==> src/rtl/hash_engine_arbiter_if.sv <==
// ---------------------------------------------------------------------------
// hash_engine_arbiter_if
//   Bundles the requester-facing and engine-facing signals of the hash engine
//   arbiter.
//   master modport : the arbiter itself (drives ack/rsp_*, busy, state and the
//                    engine controls; receives requests and engine results).
//   slave modport  : the environment (requesters plus the hash engine).
//   Signals:
//     req        requester request levels, one bit per requester
//     req_block  requester i block at [i*BLOCK_W +: BLOCK_W]
//     ack        one-hot, single-cycle response strobe
//     rsp_hash   hash for the acked requester (valid while ack != 0)
//     rsp_err    timeout flag (valid while ack != 0)
//     busy       arbiter not idle
//     state      one-hot FSM state (IDLE=1, ISSUE=2, WAIT=4, RESPOND=8)
//     hash_init  engine start pulse
//     valid      engine input valid
//     block_in   engine input block
//     hash       engine result
//     hash_ready engine result strobe
// ---------------------------------------------------------------------------
interface hash_engine_arbiter_if #(
    parameter int NREQ    = 4,
    parameter int BLOCK_W = 128,
    parameter int HASH_W  = 24
);
    logic [NREQ-1:0]         req;
    logic [NREQ*BLOCK_W-1:0] req_block;
    logic [NREQ-1:0]         ack;
    logic [HASH_W-1:0]       rsp_hash;
    logic                    rsp_err;
    logic                    busy;
    logic [3:0]              state;
    logic                    hash_init;
    logic                    valid;
    logic [BLOCK_W-1:0]      block_in;
    logic [HASH_W-1:0]       hash;
    logic                    hash_ready;

    modport master (
        input  req, req_block, hash, hash_ready,
        output ack, rsp_hash, rsp_err, busy, state, hash_init, valid, block_in
    );

    modport slave (
        output req, req_block, hash, hash_ready,
        input  ack, rsp_hash, rsp_err, busy, state, hash_init, valid, block_in
    );
endinterface

==> src/rtl/hash_engine_arbiter.sv <==
// ---------------------------------------------------------------------------
// hash_engine_arbiter
//   Round-robin arbiter sharing a single hash engine between NREQ nonce-search
//   requesters. The winner's block is captured on the IDLE->ISSUE edge and
//   presented to the engine; the engine result (or a timeout error) is handed
//   back to that requester with a one-cycle one-hot ack.
//   Ports:
//     clk    rising-edge clock
//     reset  asynchronous active-high reset
//     bus    hash_engine_arbiter_if.master (requester and engine signals)
//   All outputs are registered.
// ---------------------------------------------------------------------------
module hash_engine_arbiter #(
    parameter int NREQ    = 4,
    parameter int BLOCK_W = 128,
    parameter int HASH_W  = 24,
    parameter int TIMEOUT = 255
) (
    input  logic                   clk,
    input  logic                   reset,
    hash_engine_arbiter_if.master  bus
);
    localparam int             IDX_W      = $clog2(NREQ);
    localparam logic [7:0]     TIMER_LAST = 8'(TIMEOUT - 1);
    localparam logic [IDX_W:0] NREQ_W     = (IDX_W + 1)'(NREQ);
    localparam logic [IDX_W-1:0] LAST_IDX = IDX_W'(NREQ - 1);

    typedef enum logic [3:0] {
        ST_IDLE    = 4'b0001,
        ST_ISSUE   = 4'b0010,
        ST_WAIT    = 4'b0100,
        ST_RESPOND = 4'b1000
    } state_t;

    state_t              state_reg;
    logic [IDX_W-1:0]    rr_ptr_reg;
    logic [IDX_W-1:0]    grant_id_reg;
    logic [7:0]          timer_reg;
    logic [NREQ-1:0]     ack_reg;
    logic [HASH_W-1:0]   rsp_hash_reg;
    logic                rsp_err_reg;
    logic                busy_reg;
    logic                hash_init_reg;
    logic                valid_reg;
    logic [BLOCK_W-1:0]  block_in_reg;

    // Unpacked view of the requester blocks and the round-robin candidate
    // order: cand_idx[k] is the requester checked k-th, i.e. (rr_ptr+k) mod NREQ.
    logic [BLOCK_W-1:0]  req_blocks [NREQ];
    logic [IDX_W-1:0]    cand_idx   [NREQ];

    generate
        for (genvar gi = 0; gi < NREQ; gi++) begin : g_cand
            logic [IDX_W:0] sum;
            assign req_blocks[gi] = bus.req_block[gi*BLOCK_W +: BLOCK_W];
            // rr_ptr < NREQ and gi < NREQ, so a single conditional subtract wraps.
            assign sum = {1'b0, rr_ptr_reg} + (IDX_W + 1)'(gi);
            assign cand_idx[gi] = (sum >= NREQ_W) ? IDX_W'(sum - NREQ_W) : IDX_W'(sum);
        end
    endgenerate

    // Lowest candidate position with a pending request wins; scanning from the
    // far end lets the nearest one overwrite.
    logic [IDX_W-1:0] winner_idx;
    always_comb begin
        winner_idx = '0;
        for (int k = NREQ - 1; k >= 0; k--) begin
            if (bus.req[cand_idx[k]]) begin
                winner_idx = cand_idx[k];
            end
        end
    end

    logic [IDX_W-1:0] next_ptr;
    assign next_ptr = (grant_id_reg == LAST_IDX) ? '0 : grant_id_reg + 1'b1;

    logic [NREQ-1:0] grant_onehot;
    assign grant_onehot = {{(NREQ-1){1'b0}}, 1'b1} << grant_id_reg;

    always_ff @(posedge clk or posedge reset) begin
        if (reset) begin
            state_reg     <= ST_IDLE;
            rr_ptr_reg    <= '0;
            grant_id_reg  <= '0;
            timer_reg     <= '0;
            ack_reg       <= '0;
            rsp_hash_reg  <= '0;
            rsp_err_reg   <= 1'b0;
            busy_reg      <= 1'b0;
            hash_init_reg <= 1'b0;
            valid_reg     <= 1'b0;
            block_in_reg  <= '0;
        end else begin
            case (state_reg)
                ST_IDLE: begin
                    if (|bus.req) begin
                        grant_id_reg  <= winner_idx;
                        block_in_reg  <= req_blocks[winner_idx];
                        hash_init_reg <= 1'b1;
                        valid_reg     <= 1'b1;
                        busy_reg      <= 1'b1;
                        state_reg     <= ST_ISSUE;
                    end
                end
                ST_ISSUE: begin
                    timer_reg     <= '0;
                    hash_init_reg <= 1'b0;
                    state_reg     <= ST_WAIT;
                end
                ST_WAIT: begin
                    // A result on the final timer cycle still counts as success.
                    if (bus.hash_ready) begin
                        rsp_hash_reg <= bus.hash;
                        rsp_err_reg  <= 1'b0;
                        ack_reg      <= grant_onehot;
                        valid_reg    <= 1'b0;
                        state_reg    <= ST_RESPOND;
                    end else if (timer_reg == TIMER_LAST) begin
                        rsp_hash_reg <= '0;
                        rsp_err_reg  <= 1'b1;
                        ack_reg      <= grant_onehot;
                        valid_reg    <= 1'b0;
                        state_reg    <= ST_RESPOND;
                    end else if (timer_reg != 8'hFF) begin
                        timer_reg <= timer_reg + 8'd1;
                    end
                end
                ST_RESPOND: begin
                    ack_reg    <= '0;
                    rr_ptr_reg <= next_ptr;
                    busy_reg   <= 1'b0;
                    state_reg  <= ST_IDLE;
                end
                default: begin
                    ack_reg       <= '0;
                    busy_reg      <= 1'b0;
                    hash_init_reg <= 1'b0;
                    valid_reg     <= 1'b0;
                    state_reg     <= ST_IDLE;
                end
            endcase
        end
    end

    assign bus.state     = state_reg;
    assign bus.ack       = ack_reg;
    assign bus.rsp_hash  = rsp_hash_reg;
    assign bus.rsp_err   = rsp_err_reg;
    assign bus.busy      = busy_reg;
    assign bus.hash_init = hash_init_reg;
    assign bus.valid     = valid_reg;
    assign bus.block_in  = block_in_reg;

endmodule
==> src/flat_wrapper.sv <==
// flat-port wrapper written by rule: the top's interface ports become plain ports
module hash_engine_arbiter_flat 
#(
    parameter int NREQ    = 4,
    parameter int BLOCK_W = 128,
    parameter int HASH_W  = 24,
    parameter int TIMEOUT = 255
)
  (clk, reset, bus_req, bus_req_block, bus_hash, bus_hash_ready, bus_ack, bus_rsp_hash, bus_rsp_err, bus_busy, bus_state, bus_hash_init, bus_valid, bus_block_in);
  hash_engine_arbiter_if #(.NREQ(NREQ), .BLOCK_W(BLOCK_W), .HASH_W(HASH_W)) bus_i ();
  input  logic clk;
  input  logic reset;
  input wire logic [$bits(bus_i.req)-1:0] bus_req;
  input wire logic [$bits(bus_i.req_block)-1:0] bus_req_block;
  input wire logic [$bits(bus_i.hash)-1:0] bus_hash;
  input wire logic [$bits(bus_i.hash_ready)-1:0] bus_hash_ready;
  output wire logic [$bits(bus_i.ack)-1:0] bus_ack;
  output wire logic [$bits(bus_i.rsp_hash)-1:0] bus_rsp_hash;
  output wire logic [$bits(bus_i.rsp_err)-1:0] bus_rsp_err;
  output wire logic [$bits(bus_i.busy)-1:0] bus_busy;
  output wire logic [$bits(bus_i.state)-1:0] bus_state;
  output wire logic [$bits(bus_i.hash_init)-1:0] bus_hash_init;
  output wire logic [$bits(bus_i.valid)-1:0] bus_valid;
  output wire logic [$bits(bus_i.block_in)-1:0] bus_block_in;
  assign bus_i.req = bus_req;
  assign bus_i.req_block = bus_req_block;
  assign bus_i.hash = bus_hash;
  assign bus_i.hash_ready = bus_hash_ready;
  assign bus_ack = bus_i.ack;
  assign bus_rsp_hash = bus_i.rsp_hash;
  assign bus_rsp_err = bus_i.rsp_err;
  assign bus_busy = bus_i.busy;
  assign bus_state = bus_i.state;
  assign bus_hash_init = bus_i.hash_init;
  assign bus_valid = bus_i.valid;
  assign bus_block_in = bus_i.block_in;
  hash_engine_arbiter #(.NREQ(NREQ), .BLOCK_W(BLOCK_W), .HASH_W(HASH_W), .TIMEOUT(TIMEOUT)) u_core (.clk(clk), .reset(reset), .bus(bus_i));
endmodule
==> config.mk <==
export PLATFORM = ihp-sg13g2
export DESIGN_NAME = hash_engine_arbiter_flat
export DESIGN_NICKNAME = d
export VERILOG_FILES = /design/src/rtl/hash_engine_arbiter_if.sv /design/src/rtl/hash_engine_arbiter.sv /design/src/flat_wrapper.sv
export SDC_FILE = /design/constraint.sdc
export NUM_CORES = 1
export LEC_CHECK = 0
export BUFFER_PORTS_ARGS = -buffer_cell sg13g2_buf_2
export CORE_UTILIZATION = 41
export CTS_BUF_LIST = sg13g2_buf_8 sg13g2_buf_16
export CTS_CLUSTER_SIZE = 7
export DETAILED_ROUTE_END_ITERATION = 10
export PLACE_DENSITY = 0.87
export SLEW_MARGIN = 20
export SYNTH_ARGS = -nofsm -noshare
export SYNTH_HDL_FRONTEND = slang
export SYNTH_SLANG_ARGS = --single-unit
==> constraint.sdc <==
create_clock -name clk -period 3.6 [get_ports clk]
set_clock_uncertainty 0.1 [all_clocks]
set_input_delay 0.36 -clock clk [delete_from_list [all_inputs] [get_ports clk]]
set_output_delay 0.36 -clock clk [all_outputs]
set_load 0.01 [all_outputs]
Yosys cells after proc, flatten, opt, wreduce, memory -nomap -nowiden --
Index checks and enable logic that the tools add are counted.
Storage, ports and cells: bits in registers 176, bits of input ports 543, logic and storage cells 103
Cells by class: add/sub/neg operators 9, order comparisons 9, eq/ne operators 12, shifts and indexed selects 1, muxes and demuxes 41, bitwise operators 5, reductions and logical operators 15
Operator list (number):
- binary-select mux 128 bit (select 2 bit) | 1
- 2-to-1 mux 128 bit | 2
- 2-to-1 mux 24 bit | 2
- 2-to-1 mux 8 bit | 3
- 2-to-1 mux 4 bit | 5
- 2-to-1 mux 2 bit | 9
- case mux 8 bit (2 select lines) | 1
- greater-or-equal comparator 3 bit (second input constant) | 4
- less-than comparator 2 x 3 -> 1 bit (second input constant) | 4
- case mux 4 bit (3 select lines) | 1
- AND reduction 2 bit | 6
- 2-to-1 mux 1 bit | 9
- adder 8 x 1 -> 8 bit (second input constant) | 1
- binary-select mux 1 bit (select 2 bit) | 4
- == test 8 bit (second input constant) | 1
- inequality test 8 bit (second input constant) | 1
- case mux 4 bit (2 select lines) | 1
- OR reduction 2 bit | 4
- subtractor 2 x 1 -> 2 bit (second input constant) | 4
- adder 2 x 2 -> 3 bit (second input constant) | 2
- == test 4 x 1 -> 1 bit (second input constant) | 1
- == test 4 x 2 -> 1 bit (second input constant) | 1
- == test 4 x 3 -> 1 bit (second input constant) | 1
- == test 4 bit (second input constant) | 1
- 16 further kinds | 23

Longest topological paths before layout --
Gate-level depths: netlist of run 1.
word-level depth 13, gate-level depth with buffers 8

Worst setup path after synthesis of run 1 --
Ideal clock, no wire load.
path kind input-to-reg, start input bus_req[0], end register u_core.block_in_reg[10] (netlist: u_core.bus.block_in[10]), data arrival time 1263 ps, slack 2115 ps, stages on the path 8, buffers on the path 3, cell sequence nor2b_2 -> or3_1 -> a21oi_2 -> buf_8 -> buf_16 -> buf_16 -> mux4_1 -> mux2_1
Between the ends: word-level cells in the longest chain between the ends 10
RTL lines:
- start, declared | RTL line flat_wrapper.sv:13 | input wire logic [$bits(bus_i.req)-1:0] bus_req;
- binary-select mux 1 bit (select 2 bit) | RTL line hash_engine_arbiter.sv:68 | if (bus.req[cand_idx[k]]) begin
- 2-to-1 mux 1 bit (implied by the code) | RTL line hash_engine_arbiter.sv:68
- 2-to-1 mux 2 bit (4 in a row) | RTL line hash_engine_arbiter.sv:68
- inverter 2 -> 3 bit (implied by the code) | RTL line hash_engine_arbiter.sv:98 | block_in_reg <= req_blocks[winner_idx];
- binary-select mux 128 bit (select 2 bit) | RTL line hash_engine_arbiter.sv:98
- 2-to-1 mux 128 bit (implied by the code) (2 in a row) | RTL line hash_engine_arbiter.sv:98
- end signal, assigned | RTL line hash_engine_arbiter.sv:98
- end, declared | RTL line hash_engine_arbiter.sv:45 | logic [BLOCK_W-1:0] block_in_reg;
Several ways; a longest one is shown, not always the timed one. The select of a mux whose other input is x is not followed. A chain may end at the register's enable or synchronous reset.

Worst setup path after layout of run 1 --
start register u_core.rr_ptr_reg[1], end register u_core.block_in_reg[56] (netlist: u_core.bus.block_in[56])
Between the ends: word-level cells in the longest chain between the ends 13
RTL lines:
- start, declared | RTL line hash_engine_arbiter.sv:36 | logic [IDX_W-1:0] rr_ptr_reg;
- start signal, assigned | RTL line hash_engine_arbiter.sv:130 | rr_ptr_reg <= next_ptr;
- adder 2 x 2 -> 3 bit | RTL line hash_engine_arbiter.sv:57 | assign sum = {1'b0, rr_ptr_reg} + (IDX_W + 1)'(gi);
- greater-or-equal comparator 3 bit or subtractor 2 x 1 -> 2 bit (tied branches) | RTL line hash_engine_arbiter.sv:58 | assign cand_idx[gi] = (sum >= NREQ_W) ? IDX_W'(sum - NREQ_W) : IDX_W'(sum);
- 2-to-1 mux 2 bit | RTL line hash_engine_arbiter.sv:58
- binary-select mux 1 bit (select 2 bit) | RTL line hash_engine_arbiter.sv:68
- 2-to-1 mux 1 bit (implied by the code) | RTL line hash_engine_arbiter.sv:68
- 2-to-1 mux 2 bit (3 in a row) | RTL line hash_engine_arbiter.sv:68
- 2-to-1 mux 2 bit * | RTL line hash_engine_arbiter.sv:68
- inverter 2 -> 3 bit (implied by the code) * | RTL line hash_engine_arbiter.sv:98
- binary-select mux 128 bit (select 2 bit) * | RTL line hash_engine_arbiter.sv:98
- 2-to-1 mux 128 bit (implied by the code) * (2 in a row) | RTL line hash_engine_arbiter.sv:98
Mark *: on every way between the ends. The rest lies on a longest branch, timed or not. The select of a mux whose other input is x is not followed.

==> Implementation_results.wiki, run 1 <==
{| class="wikitable"
! Metric !! Value
|-
| Max-capacitance violation count || 0
|-
| CP Max Fanout || 8
|-
| Count of final hold-check violations || 0
|-
| Final non-filler cell area || approximately 0.026 mm²
|-
| Width of the die || 246.7 µm
|-
| # clock sinks || 176
|-
| Gate Count Post-Synth || 640
|-
| Power per standard cell area || between 400 and 500 mW/mm²
|-
| Count of buffers inserted at the top-level ports || 706
|-
| Share of layout cells above drive strength 1 || 52.95%
|-
| Clock Root Buffer || buf_8
|-
| Top cells by area in the synthesized netlist || dfrbpq_1 (47%), mux4_1 (27%), mux2_1 (13%)
|-
| Synthesis-to-finish area growth || 41.46%
|-
| Highest ir drop seen on vdd || 9.717 mV
|-
| Sw frac || 25.89%
|-
| Static leakage power || 1362 nW
|-
| Final ANT Viol Nets || 0
|-
| CP max-delay cell || o21ai_1
|-
| Post-synth top area share || 46.94%
|-
| Worst setup SP type || register
|-
| Final setup fails || 0
|-
| First-pass detailed-route iteration total || 5
|-
| Unrepaired setup endpoints after global routing || false
|-
| Period minus WS final || between 2 and 2.5 ns
|-
| Die outline height || 246.7 µm
|-
| Antenna cell count || 0
|-
| Pins over their fanout limit || 1
|-
| Number of vias per cell after detailed routing || 6.175
|-
| Routed WL per cell || 41.19 µm
|-
| Kind of capture point of the worst setup path || register
|-
| Highest-count cells in the layout ignoring fill and taps || buf_2 (711), dfrbpq_1 (176), mux2_1 (129), mux4_1 (128), buf_1 (98)
|-
| Core area || 0.04391 mm²
|-
| Net load switching power || 0.002794 W
|-
| Routed Wire Length || 60140 µm
|-
| Min-delay worst type || in2reg
|-
| Htree depth || 5
|-
| Register clock-pin slew on the reported worst setup and hold paths || 0.03 ns
|-
| Maximum number of pins on one net before global-route repair || 17
|-
| Count of final max-slew check failures || 0
|-
| Number of synthesized register bits || approximately 180
|-
| Global-route wire length before repair || about 84000 µm
|-
| Warnings from Yosys || 1
|-
| Number of buffers created by CTS || 49
|-
| Effective utilization at floorplan || a little over two fifths
|-
| Cell area after placement || 0.02440 mm²
|-
| Critical path data required time || around 3.8 ns
|-
| Clock Power Share || 18.3%
|-
| Transition time at the pin with the least slew margin || 0.5728 ns
|-
| Power Internal || roughly 0.0080 W
|-
| Failing checks || max-fanout violations
|-
| CTS Hold Bufs || 0
|-
| WP data arrival || 2.28 ns
|-
| CTS tree || built
|-
| Floorplan row count || 55
|-
| Number of resized instances in the post-cts repair step || 0
|-
| Final total power || 0.01079 W
|-
| Number of top-level pins || between 700 and 800
|-
| Antenna violations before repair || 0
|-
| Critical path start-end classification || reg2reg
|-
| Cell type with the largest total area after synthesis || dfrbpq_1
|-
| Count of unresolved DRC violations after routing || 0
|-
| Fill count || 2104
|-
| Number of global-route vias before repair || 9839
|-
| Total global routing track utilization || 12.54%
|-
| Cell mode on critical path || buf_2
|-
| DR iter-0 viols || 633
|-
| Setup Total Neg Slack || 0 ns
|-
| Max FFs per register || ~130
|-
| Worst-case headroom to the max-slew limit || 77.16%
|-
| Outcome || complete, but fails checks
|-
| Latest clock arrival within the worst-skew pair || 0.37 ns
|-
| Cell Chain, Critical Path || a21o_1 -> a21oi_1 -> o21ai_1 -> buf_2 -> buf_2 -> buf_1 -> mux4_1 -> mux2_1
|-
| Dpl hpwl || 52210 µm
|-
| Sequential-to-total area share from yosys stat || 46.94%
|-
| Fmax || between 400 and 500 MHz
|-
| Synthesized area divided by synthesized cell count || 28.70 µm²
|-
| GRT overflow || 0
|-
| Placer Congestion || approximately 0.7
|-
| Post-synthesis cell area || roughly 0.018 mm²
|-
| Part of the total power dissipated in combinational logic || around two fifths
|-
| Delay contributed by the slowest stage of the critical path || ~0.47 ns
|-
| Count of vias placed by the detailed router || 9015
|-
| Portion of the clock cycle consumed by the worst path in the final layout || 59.40%
|-
| Leading cell type in the layout, fill and taps excluded || buf_2
|-
| Sequential power share || 39.9%
|-
| Longest Clk Path Bufs || 3
|-
| Area of the die || 0.06085 mm²
|-
| Postcts setup bufs || 0
|-
| Syn_nets || around 1200
|-
| Final #Nets || 1989
|-
| Number of distinct library cell variants in the gate-level netlist after synthesis || 35
|-
| Taps Inserted || 0
|}
[power groups by stage]
stage | registers (W) | clock network (W) | logic [W]
finish | 0.00431 | 0.00197 | 0.00451
global route | 0.00438 | 0.00209 | 0.00477
CTS | 0.00431 | 0.00200 | 0.00452
detailed placement | 0.00432 | 0 | 0.00452
global placement | 0.00430 | 0 | 0.00440
floorplan | 0.00441 | 0 | 0.00317
[routing by layer]
metal | routed length, µm | global-route usage [%]
Metal2 | 30050 | 29.84
Metal3 | 28200 | 20.80
Metal4 | 1872 | 0.4647
Metal5 | 9 | 0
[kinds of logic after synthesis]
kind of cell / count (synthesis) / synth area share, %
compound gates: 46 / 2.583
simple gates: 62 / 3.289
mux: 257 / 39.29
xor+xnor: 6 / 0.4741
flops: 176 / 46.94
buf+inv: 93 / 7.428
[stage by stage]
stage / hold slack, ns / setup slack, ns / std cells / util, %
2_1_floorplan: 0.1645 / 1.411 / 640 / -
3_3_place_gp: 0.1745 / 1.279 / 1395 / 55.56
3_5_place_dp: 0.1826 / 1.215 / 1395 / 55.56
4_1_cts: 0.05272 / 1.425 / 1460 / 59.19
5_1_grt: 0.06001 / 1.303 / 1460 / 59.19
6_report: 0.08434 / 1.462 / 1460 / 59.19
[worst paths after layout]
path / from / endpoint / slack (ns) / cells after the start
max reg2reg: u_core.rr_ptr_reg[1] / u_core.bus.block_in[56] / 1.46 / 8
min reg2reg: u_core.bus.rsp_err / u_core.bus.rsp_err / 0.19 / 2
min: bus_hash[7] / u_core.bus.rsp_hash[7] / 0.08 / 3
min in group asynchronous: reset / u_core.bus.block_in[47] / 0.22 / 2
max: u_core.rr_ptr_reg[1] / u_core.bus.block_in[56] / 1.46 / 8
max in group asynchronous: reset / u_core.timer_reg[1] / 2.26 / 6
[Yosys cell counts (all sizes together)]
cell	number
or2	3
nand2	8
or3	3
a21oi	8
nor2b	4
and3	1
nand2b	6
o21ai	11
and2	2
a21o	2
nand4	1
nor2	15
nand3	7
nor4	4
xor2	1
inv	38
buf	55
nor3	7
a22oi	25
dfrbpq	176
nand3b	1
mux4	128
mux2	129
xnor2	5
[worst max-delay path: cells and delay by family, from the launching register on]
family,cells,cell delay [ns]
buffers and inverters,3,0.73
AOI/OAI and AO/OA,3,0.66
muxes,2,0.32
DFF,1,0.21
[area by class of cell]
class	instances	area [µm²]	area share (%)
multi-input combinational	371	8384	32.26
clock inverter	16	87.09	0.3351
inverter	38	214.1	0.8238
clock buffer	49	1504	5.788
sequential	176	8622	33.18
timing repair buffer	810	7176	27.61
(Power assumes the default switching activity.)
==> inputs of run 2 (changes only) <==
- clock period: 3.6 -> 1.75 ns (I/O delays scaled with it)
==> run 2 against run 1 <==
The run still ends with max-fanout violations unresolved. Sequential share of layout area decreased by 1.0 points. First-iteration DRC count rose by 11%. Core utilization rose by 1.9 points. Fmax rose by 34%. Register-to-register slack worse by 1.3 ns. Routed wire length rose by 7.1%. Total power is 110% higher. Cell area is 3.2% higher. Critical path type unchanged. Largest cell class unchanged. Largest power group unchanged. Highest routed layer unchanged.
==> Implementation_results.wiki, run 2 (synthesized netlist as in run 1, its figures left out) <==
{| class="wikitable"
! Metric !! Value
|-
| Outcome || complete, but fails checks
|-
| Failing checks || max-fanout violations
|-
| Number of global-route vias before repair || 10230 (+4.0%)
|-
| Count of buffers inserted at the top-level ports || 706 (unchanged)
|-
| Metal2 layer wirelength in the final routing || 32090 µm (+6.8%)
|-
| Final #Nets || 2026 (+1.9%)
|-
| Period minus WS final || 1.599 ns (-0.5397 ns)
|-
| Final std cells w/o fill || 1497 (+2.5%)
|-
| Total global routing track utilization || 13.51% (+0.97 points)
|-
| Critical path data required time || 1.90 ns (-1.85 ns)
|-
| Final Util || 61.11% (+1.9 points)
|-
| Kind of cell adding the most delay to the critical path || multiplexers
|-
| GRT overflow || 0 (unchanged)
|-
| CP Max Fanout || 7 (-1)
|-
| Setup Total Neg Slack || 0 ns (unchanged)
|-
| Clock Root Buffer || buf_8
|-
| Width of the die || 246.7 µm (unchanged)
|-
| Worst setup SP type || register
|-
| Cell area after placement || 0.02485 mm² (+1.8%)
|-
| WP data arrival || 1.74 ns (-0.54 ns)
|-
| Count of vias placed by the detailed router || 9377 (+4.0%)
|-
| Count of unresolved DRC violations after routing || 0 (unchanged)
|-
| Critical path start-end classification || reg2reg
|-
| Final setup fails || 0 (unchanged)
|-
| Routed WL per cell || 43.01 µm (+4.4%)
|-
| Worst-case headroom to the max-slew limit || 83.30% (+6.1 points)
|-
| Max FFs per register || 128 (unchanged)
|-
| Latest clock arrival within the worst-skew pair || 0.37 ns (about the same)
|-
| DR iter-0 viols || 705 (+11%)
|-
| Share of layout cells above drive strength 1 || 54.38% (+1.4 points)
|-
| Floorplan row count || 55 (unchanged)
|-
| Kind of capture point of the worst setup path || register
|-
| Placer Congestion || 0.7199 (+4.9%)
|-
| Count of final max-slew check failures || 0 (unchanged)
|-
| Highest ir drop seen on vdd || 8.001 mV (-18%)
|-
| # clock sinks || 176 (unchanged)
|-
| Metal4 wirelength from detailed routing || 2616 µm (+40%)
|-
| Die outline height || 246.7 µm (unchanged)
|-
| Number of buffers created by CTS || 49 (unchanged)
|-
| Fill count || 2022 (-3.9%)
|-
| Placed cells || 1408 (+0.93%)
|-
| WP buf/inv || 2 (-1)
|-
| Core area || 0.04391 mm² (unchanged)
|-
| Max-capacitance violation count || 0 (unchanged)
|-
| Power per standard cell area || 849.4 mW/mm² (+100%)
|-
| Register clock-pin slew on the reported worst setup and hold paths || 0.03 ns (about the same)
|-
| Min-delay worst type || in2reg
|-
| Count of final hold-check violations || 0 (unchanged)
|-
| Number of top-level pins || 707 (unchanged)
|-
| Effective utilization at floorplan || 41.84% (unchanged)
|-
| Portion of the clock cycle consumed by the worst path in the final layout || 91.34% (+32 points)
|-
| Number of vias per cell after detailed routing || 6.264 (+1.4%)
|-
| Static leakage power || 1334 nW (-2.1%)
|-
| Detailed-routed wire length on Metal3 || 29650 µm (+5.1%)
|-
| Synthesis-to-finish area growth || 46.05%
|-
| Leading cell type in the layout, fill and taps excluded || buf_2
|-
| Htree depth || 5 (unchanged)
|-
| Postcts setup bufs || 0 (unchanged)
|-
| Antenna cell count || 0 (unchanged)
|-
| Maximum number of pins on one net before global-route repair || 17 (unchanged)
|-
| Longest Clk Path Bufs || 3 (unchanged)
|-
| Dpl hpwl || 54490 µm (+4.4%)
|-
| Area of the die || 0.06085 mm² (unchanged)
|-
| Delay contributed by the slowest stage of the critical path || 0.31 ns (-0.16 ns)
|-
| Unrepaired setup endpoints after global routing || false
|-
| Fmax || 625.6 MHz (+34%)
|-
| Final ANT Viol Nets || 0 (unchanged)
|-
| Pins over their fanout limit || 1 (unchanged)
|-
| Taps Inserted || 0 (unchanged)
|-
| First-pass detailed-route iteration total || 4 (-1)
|-
| Cell Chain, Critical Path || nor2b_2 -> or3_1 -> a21oi_2 -> buf_8 -> buf_1 -> mux4_1 -> mux2_1
|-
| Highest-count cells in the layout ignoring fill and taps || buf_2 (729), dfrbpq_1 (176), mux2_1 (129), mux4_1 (128), buf_1 (70)
|-
| CP max-delay cell || mux4_1
|-
| CTS tree || built
|-
| Final non-filler cell area || 0.02683 mm² (+3.2%)
|-
| Antenna violations before repair || 0 (unchanged)
|-
| Transition time at the pin with the least slew margin || 0.4188 ns (-0.1539 ns)
|-
| Routed Wire Length || 64380 µm (+7.1%)
|-
| Global-route wire length before repair || 90290 µm (+7.4%)
|}
-- run 2: report_power, final --
| group | internal (W) | switching [W] |
|---|---|---|
| clock network | 0.00274 | 0.00136 |
| logic | 0.00593 | 0.00384 |
| registers | 0.00814 | 0.000771 |
| total | 0.0168 | 0.00597 |
-- run 2: what timing repair did --
action	4_1_cts	5_1_grt
endpoints found under the hold margin	24	0
gates resized for setup	0	1
setup endpoints to repair	0	8
hold buffers	24	0
-- run 2: tightest hold or removal path, stage by stage --
cell and delay, ns:
buf_2 0.05, mux4_1 0.14, mux2_1 0.08
-- run 2: layout make-up --
| class | count | area [µm²] | share of cell area [%] |
|---|---|---|---|
| Sequential cell | 176 | 8622 | 32.13 |
| Multi-Input combinational cell | 371 | 8384 | 31.25 |
| Timing Repair Buffer | 847 | 8016 | 29.88 |
| Clock buffer | 49 | 1504 | 5.606 |
| Inverter | 38 | 217.7 | 0.8115 |
| Clock inverter | 16 | 87.09 | 0.3246 |
-- run 2: per-layer routing --
layer / vias up / part of all wire [%] / global-route usage [%]
Metal4: 4 / 4.1 / 1.072
Metal3: 349 / 46 / 22.05
Metal5: - / 0.042 / 0
Metal2: 4552 / 50 / 32.02
Metal1: 4472 / - / -
-- run 2: metrics by stage --
step                      total power (W)  setup slack [ns]  hold slack, ns
after floorplan                   0.01559            0.4500          0.1645
after global placement            0.01834           0.09913          0.1751
after detailed placement          0.01863           0.03840          0.1817
after CTS                         0.02280           0.03424         0.02157
after global routing              0.02374           0.02655         0.01616
final                             0.02279            0.1515         0.04727
-- run 2: worst paths after layout --
check / startpoint / to / slack [ns] / cells after the start
max: u_core.rr_ptr_reg[0] / u_core.bus.block_in[24] / 0.15 / 7
min: bus_req_block[504] / u_core.bus.block_in[120] / 0.05 / 3
max reg2reg: u_core.rr_ptr_reg[0] / u_core.bus.block_in[24] / 0.15 / 7
min reg2reg: u_core.timer_reg[6] / u_core.timer_reg[6] / 0.19 / 2
max in group asynchronous: reset / u_core.bus.rsp_hash[7] / 0.90 / 5
min in group asynchronous: reset / u_core.bus.rsp_hash[15] / 0.07 / 3
